**src/rtl/mc_ctrl_pkg.sv**
```systemverilog
// Shared definitions for the multi-cycle MIPS main control: opcodes, ALUop
// codes consumed by ALU control, mux select codes and the FSM state type.
package mc_ctrl_pkg;

  localparam logic [5:0] OP_RTYPE = 6'b000000;
  localparam logic [5:0] OP_LW    = 6'b100011;
  localparam logic [5:0] OP_SW    = 6'b101011;
  localparam logic [5:0] OP_BEQ   = 6'b000100;
  localparam logic [5:0] OP_J     = 6'b000010;
  localparam logic [5:0] OP_ADDI  = 6'b001000;
  localparam logic [5:0] OP_ORI   = 6'b001101;

  localparam logic [2:0] ALUOP_ADD   = 3'b000;
  localparam logic [2:0] ALUOP_SUB   = 3'b001;
  localparam logic [2:0] ALUOP_OR    = 3'b010;
  localparam logic [2:0] ALUOP_RTYPE = 3'b100;

  localparam logic [1:0] PCSRC_ALU    = 2'b00;
  localparam logic [1:0] PCSRC_ALUOUT = 2'b01;
  localparam logic [1:0] PCSRC_JUMP   = 2'b10;

  localparam logic [1:0] SRCB_RT      = 2'b00;
  localparam logic [1:0] SRCB_FOUR    = 2'b01;
  localparam logic [1:0] SRCB_IMM     = 2'b10;
  localparam logic [1:0] SRCB_IMM_SH2 = 2'b11;

  typedef enum logic [3:0] {
    ST_IDLE     = 4'd0,
    ST_FETCH    = 4'd1,
    ST_DECODE   = 4'd2,
    ST_EXEC     = 4'd3,
    ST_R_WB     = 4'd4,
    ST_MEM_ADDR = 4'd5,
    ST_MEM_RD   = 4'd6,
    ST_MEM_WB   = 4'd7,
    ST_MEM_WR   = 4'd8,
    ST_BRANCH   = 4'd9,
    ST_JUMP     = 4'd10,
    ST_ADDI_EX  = 4'd11,
    ST_ORI_EX   = 4'd12,
    ST_IMM_WB   = 4'd13
  } state_e;

  // All datapath controls driven by the FSM, decoded together per state.
  typedef struct packed {
    logic       mem_read;
    logic       mem_write;
    logic       iord;
    logic       ir_write;
    logic       pc_write;
    logic       pc_write_cond;
    logic [1:0] pc_source;
    logic [2:0] alu_op;
    logic       alu_src_a;
    logic [1:0] alu_src_b;
    logic       reg_write;
    logic       reg_dst;
    logic       mem_to_reg;
  } ctrl_t;

  // States that wait on the memory ready handshake.
  function automatic logic is_mem_wait(input state_e s);
    return (s == ST_FETCH) || (s == ST_MEM_RD) || (s == ST_MEM_WR);
  endfunction

  function automatic logic is_legal_op(input logic [5:0] op);
    return (op == OP_RTYPE) || (op == OP_LW) || (op == OP_SW) || (op == OP_BEQ) ||
           (op == OP_J) || (op == OP_ADDI) || (op == OP_ORI);
  endfunction

endpackage

```
**src/rtl/mem_wait_timer.sv**
```systemverilog
// Memory watchdog: counts consecutive stalled cycles and flags the cycle on
// which the MEM_TIMEOUT-th stall occurs. MEM_TIMEOUT=0 disables it.
module mem_wait_timer #(
  parameter int MEM_TIMEOUT = 16
) (
  input  logic clk,
  input  logic rst_n,
  input  logic count_en,
  input  logic clr,
  output logic expired
);

  localparam int          TW      = (MEM_TIMEOUT > 1) ? $clog2(MEM_TIMEOUT) : 1;
  localparam logic        ENABLED = (MEM_TIMEOUT > 0);
  localparam logic [TW-1:0] LAST  = TW'((MEM_TIMEOUT > 0) ? MEM_TIMEOUT - 1 : 0);

  logic [TW-1:0] cnt;

  // Expiry is combinational so the abort happens in the stall cycle itself.
  assign expired = ENABLED && count_en && (cnt == LAST);

  // Stall counter; cleared whenever the FSM changes state.
  always_ff @(posedge clk or negedge rst_n) begin
    // NOTE: sequential state is always assigned with <= so every flop samples pre-edge values.
    if (!rst_n) begin
      cnt <= '0;
    end else if (clr || !ENABLED) begin
      cnt <= '0;
    end else if (count_en) begin
      cnt <= cnt + 1'b1;
    end
  end

endmodule

```
**src/rtl/mc_main_control.sv**
```systemverilog
// Multi-cycle MIPS main control FSM: sequences fetch/decode/execute/memory/
// writeback, stalls on mem_ready with a watchdog, counts retired instructions.
module mc_main_control
  import mc_ctrl_pkg::*;
#(
  parameter int MEM_TIMEOUT = 16,
  parameter int RETIRE_W    = 32
) (
  input  logic                clk,
  input  logic                rst_n,
  input  logic [5:0]          opcode,
  input  logic                zero,
  input  logic                mem_ready,
  output logic                mem_read,
  output logic                mem_write,
  output logic                iord,
  output logic                ir_write,
  output logic                pc_write,
  output logic                pc_write_cond,
  output logic [1:0]          pc_source,
  output logic [2:0]          alu_op,
  output logic                alu_src_a,
  output logic [1:0]          alu_src_b,
  output logic                reg_write,
  output logic                reg_dst,
  output logic                mem_to_reg,
  output logic                illegal_op,
  output logic                mem_err,
  output logic [RETIRE_W-1:0] retired,
  output logic [3:0]          state_dbg
);

  state_e state, state_next;
  logic   stall, expired, retire;
  ctrl_t  c;

  // zero is consumed by the datapath's PC-write gating, not by sequencing.
  logic unused_zero;
  assign unused_zero = zero;

  assign stall = is_mem_wait(state) && !mem_ready;

  mem_wait_timer #(.MEM_TIMEOUT(MEM_TIMEOUT)) u_timer (
    .clk      (clk),
    .rst_n    (rst_n),
    .count_en (stall),
    .clr      (state_next != state),
    .expired  (expired)
  );

  // Next-state and retire decision; a watchdog expiry aborts to IDLE.
  always_comb begin
    // NOTE: every always_comb output gets a default first so no path infers a latch.
    state_next = state;
    retire     = 1'b0;
    case (state)
      ST_IDLE:     state_next = ST_FETCH;
      ST_FETCH:    if (mem_ready) state_next = ST_DECODE;
      ST_DECODE: begin
        case (opcode)
          OP_RTYPE:      state_next = ST_EXEC;
          OP_LW, OP_SW:  state_next = ST_MEM_ADDR;
          OP_BEQ:        state_next = ST_BRANCH;
          OP_J:          state_next = ST_JUMP;
          OP_ADDI:       state_next = ST_ADDI_EX;
          OP_ORI:        state_next = ST_ORI_EX;
          default:       state_next = ST_FETCH;
        endcase
      end
      ST_EXEC:     state_next = ST_R_WB;
      ST_MEM_ADDR: state_next = (opcode == OP_LW) ? ST_MEM_RD : ST_MEM_WR;
      ST_MEM_RD:   if (mem_ready) state_next = ST_MEM_WB;
      ST_MEM_WR: begin
        if (mem_ready) begin
          state_next = ST_FETCH;
          retire     = 1'b1;
        end
      end
      ST_ADDI_EX, ST_ORI_EX: state_next = ST_IMM_WB;
      ST_R_WB, ST_MEM_WB, ST_BRANCH, ST_JUMP, ST_IMM_WB: begin
        state_next = ST_FETCH;
        retire     = 1'b1;
      end
      default:     state_next = ST_IDLE;
    endcase
    if (expired) begin
      state_next = ST_IDLE;
      retire     = 1'b0;
    end
  end

  // State register and retired-instruction counter (wraps naturally).
  always_ff @(posedge clk or negedge rst_n) begin
    if (!rst_n) begin
      state   <= ST_IDLE;
      retired <= '0;
    end else begin
      state <= state_next;
      if (retire) retired <= retired + 1'b1;
    end
  end

  // Moore output decode; FETCH's IR/PC loads follow mem_ready directly.
  always_comb begin
    c = '0;
    case (state)
      ST_FETCH: begin
        c.mem_read  = 1'b1;
        c.alu_src_b = SRCB_FOUR;
        c.alu_op    = ALUOP_ADD;
        c.pc_source = PCSRC_ALU;
        c.ir_write  = mem_ready;
        c.pc_write  = mem_ready;
      end
      ST_DECODE:   c.alu_src_b = SRCB_IMM_SH2;
      ST_EXEC: begin
        c.alu_src_a = 1'b1;
        c.alu_src_b = SRCB_RT;
        c.alu_op    = ALUOP_RTYPE;
      end
      ST_R_WB: begin
        c.reg_write = 1'b1;
        c.reg_dst   = 1'b1;
      end
      ST_MEM_ADDR, ST_ADDI_EX: begin
        c.alu_src_a = 1'b1;
        c.alu_src_b = SRCB_IMM;
        c.alu_op    = ALUOP_ADD;
      end
      ST_ORI_EX: begin
        c.alu_src_a = 1'b1;
        c.alu_src_b = SRCB_IMM;
        c.alu_op    = ALUOP_OR;
      end
      ST_MEM_RD: begin
        c.mem_read = 1'b1;
        c.iord     = 1'b1;
      end
      ST_MEM_WB: begin
        c.reg_write  = 1'b1;
        c.mem_to_reg = 1'b1;
      end
      ST_MEM_WR: begin
        c.mem_write = !expired;
        c.iord      = 1'b1;
      end
      ST_BRANCH: begin
        c.alu_src_a     = 1'b1;
        c.alu_src_b     = SRCB_RT;
        c.alu_op        = ALUOP_SUB;
        c.pc_write_cond = 1'b1;
        c.pc_source     = PCSRC_ALUOUT;
      end
      ST_JUMP: begin
        c.pc_write  = 1'b1;
        c.pc_source = PCSRC_JUMP;
      end
      ST_IMM_WB:   c.reg_write = 1'b1;
      default:     c = '0;
    endcase
  end

  assign mem_read      = c.mem_read;
  assign mem_write     = c.mem_write;
  assign iord          = c.iord;
  assign ir_write      = c.ir_write;
  assign pc_write      = c.pc_write;
  assign pc_write_cond = c.pc_write_cond;
  assign pc_source     = c.pc_source;
  assign alu_op        = c.alu_op;
  assign alu_src_a     = c.alu_src_a;
  assign alu_src_b     = c.alu_src_b;
  assign reg_write     = c.reg_write;
  assign reg_dst       = c.reg_dst;
  assign mem_to_reg    = c.mem_to_reg;
  assign illegal_op    = (state == ST_DECODE) && !is_legal_op(opcode);
  assign mem_err       = expired;
  assign state_dbg     = state;

endmodule

```
**config.mk**
```make
export PLATFORM = asap7
export DESIGN_NAME = mc_main_control
export DESIGN_NICKNAME = d
export VERILOG_FILES = /design/src/rtl/mc_ctrl_pkg.sv /design/src/rtl/mem_wait_timer.sv /design/src/rtl/mc_main_control.sv
export SDC_FILE = /design/constraint.sdc
export NUM_CORES = 1
export LEC_CHECK = 0
export BUFFER_PORTS_ARGS = -buffer_cell BUFx2_ASAP7_75t_R
export CAP_MARGIN = 20
export CELL_PAD_IN_SITES_DETAIL_PLACEMENT = 1
export CELL_PAD_IN_SITES_GLOBAL_PLACEMENT = 1
export CORE_UTILIZATION = 42
export CORNER = TC
export DETAILED_ROUTE_END_ITERATION = 16
export PLACE_DENSITY = 0.91
export SLEW_MARGIN = 20
export SYNTH_ARGS = -nofsm -noshare
export SYNTH_HDL_FRONTEND = slang
export SYNTH_SLANG_ARGS = --single-unit
```
**constraint.sdc**
```tcl
# times in ps, capacitances in fF
create_clock -name clk -period 523 [get_ports clk]
set_input_delay 104.6 -clock clk [delete_from_list [all_inputs] [get_ports clk]]
set_output_delay 104.6 -clock clk [all_outputs]
set_load 1 [all_outputs]
```
==> results of run 1 <==
==> path summary, 6_finish.rpt <==
check	startpoint	to	slack, ps	cells after the start
max in group asynchronous	rst_n	state_dbg[1]$_DFF_PN0_	404	1
min in group asynchronous	rst_n	retired[28]$_DFFE_PN0P_	77	1
worst min-delay path	retired[16]$_DFFE_PN0P_	retired[16]$_DFFE_PN0P_	63	1
worst min register to register	retired[16]$_DFFE_PN0P_	retired[16]$_DFFE_PN0P_	63	1
worst max register to register	state_dbg[1]$_DFF_PN0_	retired[23]$_DFFE_PN0P_	138	7
worst max-delay path	state_dbg[0]$_DFF_PN0_	mem_write	85	7
==> per-stage QoR <==
stage               worst slack [ps]  power (W)  utilization (%)  area, um^2
finish                          84.6   0.000433             51.6        49.0
CTS                             83.3   0.000436             51.6        49.0
global route                    68.9   0.000452             51.6        49.0
floorplan                        159   0.000333                -        42.3
detailed placement               127   0.000388             50.8        48.3
global placement                 128   0.000383             50.8        48.3
==> per-layer routing <==
| layer | part of all wire [%] | vias to the layer above |
|---|---|---|
| M2 | 35 | 1652 |
| M4 | 7.9 | 34 |
| M6 | 0 | 0 |
| M5 | 3.5 | 0 |
| M3 | 54 | 143 |
| M1 | - | 1159 |
| M7 | 0 | - |
==> worst register-to-register path, delay by kind of cell, from the launching register on <==
| family | cells | stage delay (ps) |
|---|---|---|
| AND/OR/NAND/NOR | 2 | 117 |
| buffers and inverters | 1 | 50 |
| XOR/XNOR | 2 | 48 |
| flip-flops | 1 | 93 |
| AO/OA/AOI/OAI | 2 | 58 |
==> flip-flops by register name, indices dropped and copies added, names as in the netlist <==
register	flops
retired	32
u_timer.cnt	4
state_dbg	4
==> cells by family (layout without fill, tap and decap cells) <==
group,Yosys count,count (layout),synth area share [%]
AND/OR/NAND/NOR,120,120,28.7
buffers and inverters,60,122,7.91
AO/OA/AOI/OAI,40,40,12.3
flip-flops,40,40,37.4
XOR/XNOR,34,34,13.7
other,1,40,0.108
==> cell usage after synthesis, drive strengths merged <==
library cell  number
NOR2              15
AND5               2
AO21              12
OAI21              3
AND2              21
NAND2              7
NAND3              1
OR5               11
TIEHI              1
OR4               22
AOI21              4
DFFASRHQN         40
XOR2               3
OA211              1
BUF               14
OR3               17
XNOR2             31
AOI211             3
OA221              1
AO22               4
NOR3               1
OR2                5
AO221              2
OA21               7
AND4               7
AND3              11
INV               46
AO31               3
==> final cells by class <==
type | count | area (um^2)
clock buffer | 7 | 0.642
tie | 40 | 1.75
tap | 72 | 2.10
fill | 666 | 46.0
clock inverter | 1 | 0.0729
timing repair buffer | 68 | 5.03
sequential | 40 | 15.2
multi-input combinational | 194 | 22.1
inverter | 46 | 2.07
==> report_power, final <==
group | total [W] | internal [W] | leakage [nW] | switching (W)
sequential | 0.000129 | 0.000105 | 7.28 | 0.0000246
clock | 0.0000492 | 0.0000204 | 0.793 | 0.0000288
combinational | 0.000254 | 0.000131 | 30.0 | 0.000123
total | 0.000433 | 0.000256 | 38.1 | 0.000177
==> metrics.cfg, run 1 <==
[run_status]
outcome = completed

[place]
dp_cells = 460
place_hpwl_um = 684
gp_congestion = 0.520
port_buffers = 63

[yosys]
synth_seq_cells = 40
yosysTopAreaCellShare_pct = 37.4
syn_inst = 295
syn_avg_cell_area_um2 = 0.137
yosys.area.top_type = DFFASRHQNx1
ys_seq_area_share_pct = 37.4
syn_area_um2 = 40.6
synth_warnings = 1
synth_cell_types = 36
synth_area_leaders = DFFASRHQNx1, XNOR2x2, OR4x1, INVx1, AND2x2

[worst_setup_path]
cp-start-kind = flop
cp_slowest_stage_delay_ps = 100
cp-end-kind = output port
cpMaxStageDelayCell = DFFASRHQNx1
cp_cell_sequence = INVx1 -> BUFx3 -> OR3x1 -> AO31x2 -> INVx1 -> NOR2x1 -> BUFx2
worst_path_most_repeated_cell = INVx1
cp_num_buf_inv = 4
critical_path_class = flop to output port
required_ps = 418
crit_arrival_ps = 334
crit_fanout = 12
crit_family = flip-flops

[floorplan]
dieWidth_um = 11.8
io_pins = 65
die_h_um = 11.8
initial_core_util_pct = 42.7
placementRows = 36
die_area_um2 = 140
core_area_um2 = 95.0

[drt]
routed_wl_um = 852
dr_total_vias = 2988
routed-wl-m3_um = 460
wl_m2_um = 295
drtIter0Drc = 94
drtAntennaViolNets = 0
post_drt_wl_per_cell_um = 1.82
viasPerCell = 6.38
routed-wl-m4_um = 67
dr.pass1.iters = 4
drc = 0

[clocking]
postCtsSetupRepairBufs = 0
cts.repair.resized = 0
clk_pin_slew_ps = 37
root_buffer = BUFx2
numClockSinks = 40
cts.hold.buffers_added = 0
cts_tree = done
htreeDepth = 2
clk_path_buf_depth = 2
cts_buffers = 5
clock_latency_ps = 53

[grt]
m3_usage_pct = 17.3
grt-ovfl-total = 0
grt_pass1_wl_mm = 1.39
grt_max_degree = 41
busiest_layer = M3
grt_usage_pct = 7.59
grt_use_m2_pct = 15.0
grt_pass1_vias = 2973
grt_util_m4_pct = 2.15

[sta]
final.setup.tns_ps = 0
setup_viol = 0
tightest_slew_ps = 178
holdWs_ps = 63.1
fin_skew_ps = 5.09
post-route-period-util_pct = 83.8
min_period_ps = 438
final_hold_viol_count = 0
slew_viol_final = 0
relSlewSlack_pct = 44.3
rsz0062_at_grt = no
clock.fmax_mhz = 2280

[cells_and_area]
drive_gt1_share_pct = 36.9
final_common_cell = BUFx2
num_antenna_cells = 0
mostFrequentLayoutCells = BUFx2, INVx1, DFFASRHQNx1, TIEHIx1, XNOR2x2
final_net_count = 405
syn2layout_area_growth_pct = 20.7
final_cells = 468

[pwr]
leakagePower_nw = 38.1
ir_drop_uv = 2670
p_per_area_nw_per_um2 = 8830

[min_path]
hold_path_class = flop to flop

[run]
maxCapViolCount = 0

Power figures use the tool's default switching activity.
==> run 2: changes to the inputs <==
--- a/config.mk
+++ b/config.mk
@@ -9,10 +9,10 @@
 export CAP_MARGIN = 20
 export CELL_PAD_IN_SITES_DETAIL_PLACEMENT = 1
 export CELL_PAD_IN_SITES_GLOBAL_PLACEMENT = 1
-export CORE_UTILIZATION = 42
+export CORE_UTILIZATION = 40
 export CORNER = TC
 export DETAILED_ROUTE_END_ITERATION = 16
-export PLACE_DENSITY = 0.91
+export PLACE_DENSITY = 0.9
 export SLEW_MARGIN = 20
 export SYNTH_ARGS = -nofsm -noshare
 export SYNTH_HDL_FRONTEND = slang
==> constraint.sdc (replaced) <==
# times in ps, capacitances in fF
create_clock -name clk -period 367 [get_ports clk]
set_input_delay 73.4 -clock clk [delete_from_list [all_inputs] [get_ports clk]]
set_output_delay 73.4 -clock clk [all_outputs]
set_load 1 [all_outputs]
==> run 2 against run 1 <==
Critical path depth is 1 lower. Non-clock buffer count is 19 higher. Core utilization is 1.1 points higher. Combinational power is 65% higher. First-iteration DRC count is 31% lower. Register-to-register slack worse by 120 ps. Via count is 5.4% higher. Flip-flop and latch count stayed put. Setup slack worse by 75 ps. Clock skew hardly changed. Global-route usage is 0.17 points lower. Critical path type unchanged. Largest cell class unchanged. Largest power group unchanged.
==> metrics.cfg, run 2 (synthesis results as in run 1) <==
[clocking]
htreeDepth = 2  ; unchanged
cts_tree = done
cts_buffers = 5  ; unchanged
clk_path_buf_depth = 2  ; unchanged
clock_latency_ps = 54  ; about the same
root_buffer = BUFx2
clk_pin_slew_ps = 35  ; -2 ps
numClockSinks = 40  ; unchanged

[sta]
clock.fmax_mhz = 2800
rsz0062_at_grt = yes
final_hold_viol_count = 0  ; unchanged
tightest_slew_ps = 177  ; -0.884 ps
setup_viol = 0  ; unchanged
fin_skew_ps = 5.09  ; +0.000700 ps
holdWs_ps = 45.5  ; -17.6 ps
min_period_ps = 357
slew_viol_final = 0  ; unchanged
fin_ws_ps = 9.83  ; -74.7 ps
post-route-period-util_pct = 97.3
relSlewSlack_pct = 44.6  ; +0.28 points

[worst_setup_path]
crit_arrival_ps = 284  ; -50 ps
crit_fanout = 10  ; -2
crit_family = flip-flops
cp_num_buf_inv = 3  ; -1
cp-start-kind = flop
cp-end-kind = output port
worst-path-stages = 6  ; -1
cp_slowest_stage_delay_ps = 78  ; -22 ps
cp_cell_sequence = BUFx6f -> BUFx3 -> AND2x2 -> OA21x2 -> AO21x1 -> BUFx2
cpMaxStageDelayCell = DFFASRHQNx1
required_ps = 294  ; -125 ps
critical_path_class = flop to output port
r2r.worst_path.cells = 8  ; +1

[floorplan]
core_area_um2 = 97.1  ; +2.2%
dieWidth_um = 12.1  ; +2.0%
io_pins = 65  ; unchanged
initial_core_util_pct = 41.8  ; -0.92 points
die_area_um2 = 146  ; +4.1%
die_h_um = 12.1  ; +2.0%
placementRows = 36  ; unchanged

[drt]
routed-wl-m3_um = 467  ; +1.5%
post_drt_wl_per_cell_um = 1.83  ; +0.38%
topRoutingLayerUsed = M5
drc = 0  ; unchanged
routed_wl_um = 890  ; +4.5%
drtIter0Drc = 65  ; -31%
dr_total_vias = 3149  ; +5.4%
dr.pass1.iters = 2  ; -2
wl_m2_um = 321  ; +8.8%
drtAntennaViolNets = 0  ; unchanged
viasPerCell = 6.47  ; +1.3%
routed-wl-m4_um = 79  ; +18%

[place]
port_buffers = 63  ; unchanged
preCtsSetupSlack_ps = 33.0  ; -93.8 ps
gp_congestion = 0.538  ; +3.5%
place_hpwl_um = 701  ; +2.4%
dp_cells = 465  ; +1.1%

[cells_and_area]
mostFrequentLayoutCells = BUFx2, INVx1, DFFASRHQNx1, TIEHIx1, XNOR2x2
fillers = 678  ; +1.8%
largest_register = retired
multi_input_area_um2 = 22.3  ; +0.79%
syn2layout_area_growth_pct = 26.0
final_util_pct = 52.6  ; +1.1 points
final_net_count = 424  ; +4.7%
regArea_um2 = 15.2  ; unchanged
largest_register_ffs = 32  ; unchanged
final_common_cell = BUFx2
num_antenna_cells = 0  ; unchanged
drive_gt1_share_pct = 40.7  ; +3.9 points
final_cells = 487  ; +4.1%

[pwr]
p_per_area_nw_per_um2 = 13000  ; +47%
ir_drop_uv = 3930  ; +47%
leakagePower_nw = 41.7  ; +9.5%
total_power_w = 0.000665  ; +54%

[grt]
grt_pass1_vias = 3123  ; +5.0%
grt-ovfl-total = 0  ; unchanged
grt_max_degree = 41  ; unchanged
grt_pass1_wl_mm = 1.46  ; +4.8%
grt_usage_pct = 7.42  ; -0.17 points

[run_status]
outcome = completed

[run]
maxCapViolCount = 0  ; unchanged

[min_path]
hold_path_class = primary input to asynchronous set/reset pin

[run 2: cell count changes in the layout (fill, tap and decap cells not counted), sizes merged]
cell	change
BUF	+20
INV	-1
[run 2: stage by stage]
stage | setup TNS [ps] | cell area [um^2]
final | 0 | 51.1
after global routing | -3.02 | 51.1
after CTS | 0 | 50.6
after detailed placement | 0 | 48.7
after global placement | 0 | 48.7
after floorplan | 0 | 42.3
[run 2: power by group]
part | internal, W | switching (W)
Combinational | 0.000222 | 0.000198
Sequential | 0.000149 | 0.0000273
Clock | 0.0000282 | 0.0000397
[run 2: per-layer routing]
layer | GRT usage, % | up-vias
M5 | 2.08 | 0
M1 | - | 1198
M4 | 2.06 | 29
M6 | 0 | 0
M7 | 0 | -
M2 | 15.7 | 1709
M3 | 16.1 | 213
[run 2: area by class of cell]
type                    count  share of cell area [%]
inverters                  46                    4.11
repair buffers             87                    13.7
tie cells                  40                    3.42
multi-input cells         194                    43.7
well taps                  72                    4.11
clock buffers               8                    1.34
flip-flops and latches     40                    29.7
[run 2: what timing repair did]
| item | in CTS | in global routing |
|---|---|---|
| resized for setup | 11 | 3 |
| pin swaps | 0 | 2 |
| setup buffers | 10 | 4 |
| hold buffers | 0 | 0 |
| endpoints found under the setup margin | 2 | 4 |
[run 2: path summary, 6_finish.rpt]
check	startpoint	end	slack, ps
max	state_dbg[3]$_DFF_PN0_	alu_src_b[1]	10
max reg2reg	state_dbg[3]$_DFF_PN0_	retired[23]$_DFFE_PN0P_	22
min in group clk	opcode[4]	state_dbg[1]$_DFF_PN0_	59
min	rst_n	retired[22]$_DFFE_PN0P_	46
max in group asynchronous	rst_n	retired[5]$_DFFE_PN0P_	281
min reg2reg	retired[31]$_DFFE_PN0P_	retired[31]$_DFFE_PN0P_	66
==> run 3: changes to the inputs <==
--- a/config.mk
+++ b/config.mk
@@ -9,11 +9,14 @@
 export CAP_MARGIN = 20
 export CELL_PAD_IN_SITES_DETAIL_PLACEMENT = 1
 export CELL_PAD_IN_SITES_GLOBAL_PLACEMENT = 1
-export CORE_UTILIZATION = 40
+export CORE_UTILIZATION = 39
 export CORNER = TC
 export DETAILED_ROUTE_END_ITERATION = 16
 export PLACE_DENSITY = 0.9
+export RECOVER_POWER = 100
 export SLEW_MARGIN = 20
 export SYNTH_ARGS = -nofsm -noshare
 export SYNTH_HDL_FRONTEND = slang
+export SYNTH_HIERARCHICAL = 1
+export SYNTH_MINIMUM_KEEP_SIZE = 0
 export SYNTH_SLANG_ARGS = --single-unit
==> run 3 against run 2 <==
The run now ends with setup timing unresolved. Synthesized area down 6.2%. Highest routed layer unchanged. Clock skew is 1.1 ps higher. Register-to-register slack got worse by 120 ps. Critical endpoint is now mem_write. Count of clock-buffer cells in the layout down 3. Setup slack got worse by 110 ps. Fmax fell by 23%. Worst hold slack got worse by 2.5 ps. Non-clock buffer count up 52. Sequential share of layout area is 2.4 points lower. Final area increased by 8.6%. Global-route usage rose by 1.4 points.
==> metrics.cfg, run 3 <==
[run_status]
outcome = complete, but fails checks
violations = setup timing

[yosys]
yosysTopAreaCellShare_pct = 39.8  ; +2.5 points
syn_inst = 281  ; -4.7%
synth_cell_types = 33  ; -8.3%
ys_seq_area_share_pct = 39.8  ; +2.5 points
ys_async_sr_fraction_pct = 100  ; unchanged
ys.flop_type = DFFASRHQNx1
synth_area_leaders = DFFASRHQNx1, XNOR2x2, OR3x1, INVx1, AND2x2
synth_most_common_cell = INVx1
synth_seq_cells = 40  ; unchanged
syn_avg_cell_area_um2 = 0.135  ; -1.5%
synth_warnings = 33  ; +32
yosys.area.top_type = DFFASRHQNx1
syn_area_um2 = 38.1  ; -6.2%
yosys-top-cells-count = INVx1, DFFASRHQNx1, OR3x1, XNOR2x2, AND2x2

[floorplan]
initial_core_util_pct = 39.8  ; -1.9 points
die_area_um2 = 141  ; -3.2%
io_pins = 65  ; unchanged
core_area_um2 = 95.5  ; -1.6%
die_h_um = 11.9  ; -1.6%
dieWidth_um = 11.9  ; -1.6%
placementRows = 36  ; unchanged

[worst_setup_path]
worst_path_most_repeated_cell = BUFx3
cpMaxStageDelayCell = DFFASRHQNx1
cp_slowest_stage_delay_ps = 76  ; -3 ps
critical_path_class = flop to output port
cp-end-kind = output port
r2r.worst_path.cells = 15  ; +7
required_ps = 294  ; about the same
crit_arrival_ps = 389  ; +106 ps
r2r_slack_ps = -93  ; -115 ps
rr_startpoint = state_dbg[0]$_DFF_PN0_
crit_start = state_dbg[0]$_DFF_PN0_
crit_fanout = 4  ; -6
reg2reg_to = u_timer/cnt[3]$_DFFE_PN0P_
cp-start-kind = flop
cp_cell_sequence = BUFx3 -> AND2x4 -> AND3x1 -> OA21x2 -> INVx3 -> OR5x1 -> INVx2 -> INVx1 -> BUFx3 -> AND2x2 -> BUFx2

[clocking]
root_buffer = BUFx2
htreeDepth = 2  ; unchanged
cts.hold.buffers_added = 0  ; unchanged
clk_path_buf_depth = 2  ; unchanged
cts_tree = done
clock_latency_ps = 56  ; +2 ps
numClockSinks = 40  ; unchanged
cts_buffers = 5  ; unchanged
clk_pin_slew_ps = 40  ; +5 ps

[grt]
grt_max_degree = 41  ; unchanged
grt_pass1_vias = 3218  ; +3.0%
grt-ovfl-total = 0  ; unchanged
grt_pass1_wl_mm = 1.60  ; +9.8%
grt_usage_pct = 8.86  ; +1.4 points

[drt]
routed-wl-m3_um = 599  ; +28%
wl_m2_um = 354  ; +10%
post_drt_wl_per_cell_um = 2.03  ; +11%
dr_total_vias = 3213  ; +2.0%
drc = 0  ; unchanged
viasPerCell = 6.11  ; -5.5%
routed_wl_mm = 1.07  ; +20%
dr.pass1.iters = 4  ; +2
drtIter0Drc = 66  ; +1.5%
drtAntennaViolNets = 0  ; unchanged
routed-wl-m4_um = 77  ; -2.5%

[cells_and_area]
fillers = 704  ; +3.8%
regArea_um2 = 15.2  ; unchanged
drive_gt1_share_pct = 50.2  ; +9.5 points
final_net_count = 464  ; +9.4%
num_antenna_cells = 0  ; unchanged
multi_input_area_um2 = 20.6  ; -7.6%
final_common_cell = BUFx2
syn2layout_area_growth_pct = 45.9
largest_register_ffs = 32  ; unchanged
mostFrequentLayoutCells = BUFx2, BUFx3, INVx1, DFFASRHQNx1, TIEHIx1
largest_register = retired

[place]
preCtsSetupSlack_ps = -89.2  ; -122 ps
port_buffers = 63  ; unchanged
place_hpwl_um = 738  ; +5.3%
gp_congestion = 0.548  ; +1.7%

[sta]
post-route-period-util_pct = 126  ; +29 points
min_period_ps = 463  ; +106 ps
final.setup.tns_ps = -2674  ; -2674 ps
setup_viol = 45  ; +45
rsz0062_at_grt = yes
fin_ws_ps = -95.8  ; -106 ps
relSlewSlack_pct = 42.4  ; -2.2 points
final_hold_viol_count = 0  ; unchanged
clock.fmax_mhz = 2160  ; -23%
tightest_slew_ps = 184  ; +7.16 ps
slew_viol_final = 0  ; unchanged
fin_skew_ps = 6.20  ; +1.11 ps

[run]
maxCapViolCount = 0  ; unchanged

[pwr]
ir_drop_uv = 4280  ; +8.9%
leakagePower_nw = 54.3  ; +30%
p_per_area_nw_per_um2 = 13200  ; +1.6%

[min_path]
hold_path_class = primary input to asynchronous set/reset pin

==> run 3: metrics by stage <==
| stage | power [W] | cell area (um^2) | utilization (%) | instances | hold WS, ps |
|---|---|---|---|---|---|
| 2_1_floorplan | 0.000438 | 40.1 | - | 319 | 52.2 |
| 3_3_place_gp | 0.000568 | 49.9 | 52.3 | 493 | 65.0 |
| 3_5_place_dp | 0.000577 | 49.9 | 52.3 | 493 | 66.1 |
| 4_1_cts | 0.000692 | 53.9 | 56.4 | 516 | 49.5 |
| 5_1_grt | 0.000757 | 55.5 | 58.1 | 526 | 46.0 |
| 6_report | 0.000734 | 55.5 | 58.1 | 526 | 43.0 |
==> run 3: cell type report <==
| type | instances | area share (%) |
|---|---|---|
| Clock buffer | 5 | 0.657 |
| Tap cell | 72 | 3.78 |
| Sequential cell | 40 | 27.3 |
| Timing Repair Buffer | 139 | 23.5 |
| Clock inverter | 2 | 0.263 |
| Multi-Input combinational cell | 179 | 37.1 |
| Inverter | 49 | 4.25 |
| Tie cell | 40 | 3.15 |
==> run 3: critical path, delay by kind of cell, from the launching register on <==
family / cells / cell delay (ps)
DFF: 1 / 76
and+or+nand+nor: 4 / 111
buffers and inverters: 6 / 117
AOI/OAI and AO/OA: 1 / 28
==> run 3: repair_timing <==
item,in CTS,in global routing
resized for setup,44,26
setup buffers,16,14
endpoints found under the setup margin,40,50
pin swaps,19,13
==> run 3: worst max-delay path by stage <==
stage	slack (ps)	end
after floorplan	-122	u_timer/cnt[3]$_DFFE_PN0P_
after global placement	-77	u_timer/cnt[3]$_DFFE_PN0P_
after detailed placement	-89	u_timer/cnt[3]$_DFFE_PN0P_
after CTS	-94	mem_write
after global routing	-107	mem_write
final	-96	mem_write
==> run 3: metal layers <==
metal | share of wire (%) | GRT usage, % | up-vias
M7 | 0 | 0 | -
M6 | 0 | 0 | 0
M5 | 3.2 | 2.02 | 0
M4 | 7.2 | 2.36 | 33
M3 | 56 | 20.7 | 161
M2 | 33 | 17.6 | 1803
M1 | - | - | 1216
==> run 3: cells by family (layout without fill, tap and decap cells) <==
| kind of cell | count (synthesis) | after routing | share of synthesized area (%) |
|---|---|---|---|
| AND/OR/NAND/NOR | 104 | 104 | 25.1 |
| other | 2 | 40 | 0.230 |
| AO/OA/AOI/OAI | 47 | 47 | 14.4 |
| XOR/XNOR | 28 | 28 | 12.0 |
| flip-flops | 40 | 40 | 39.8 |
| buffers and inverters | 60 | 195 | 8.47 |
==> run 3: power by group <==
| group | total (W) | internal, W | leakage (nW) | switching [W] |
|---|---|---|---|---|
| logic | 0.000512 | 0.000287 | 46.7 | 0.000225 |
| registers | 0.000162 | 0.000139 | 7.10 | 0.0000233 |
| clock network | 0.0000599 | 0.0000163 | 0.495 | 0.0000437 |
| total | 0.000734 | 0.000442 | 54.3 | 0.000292 |
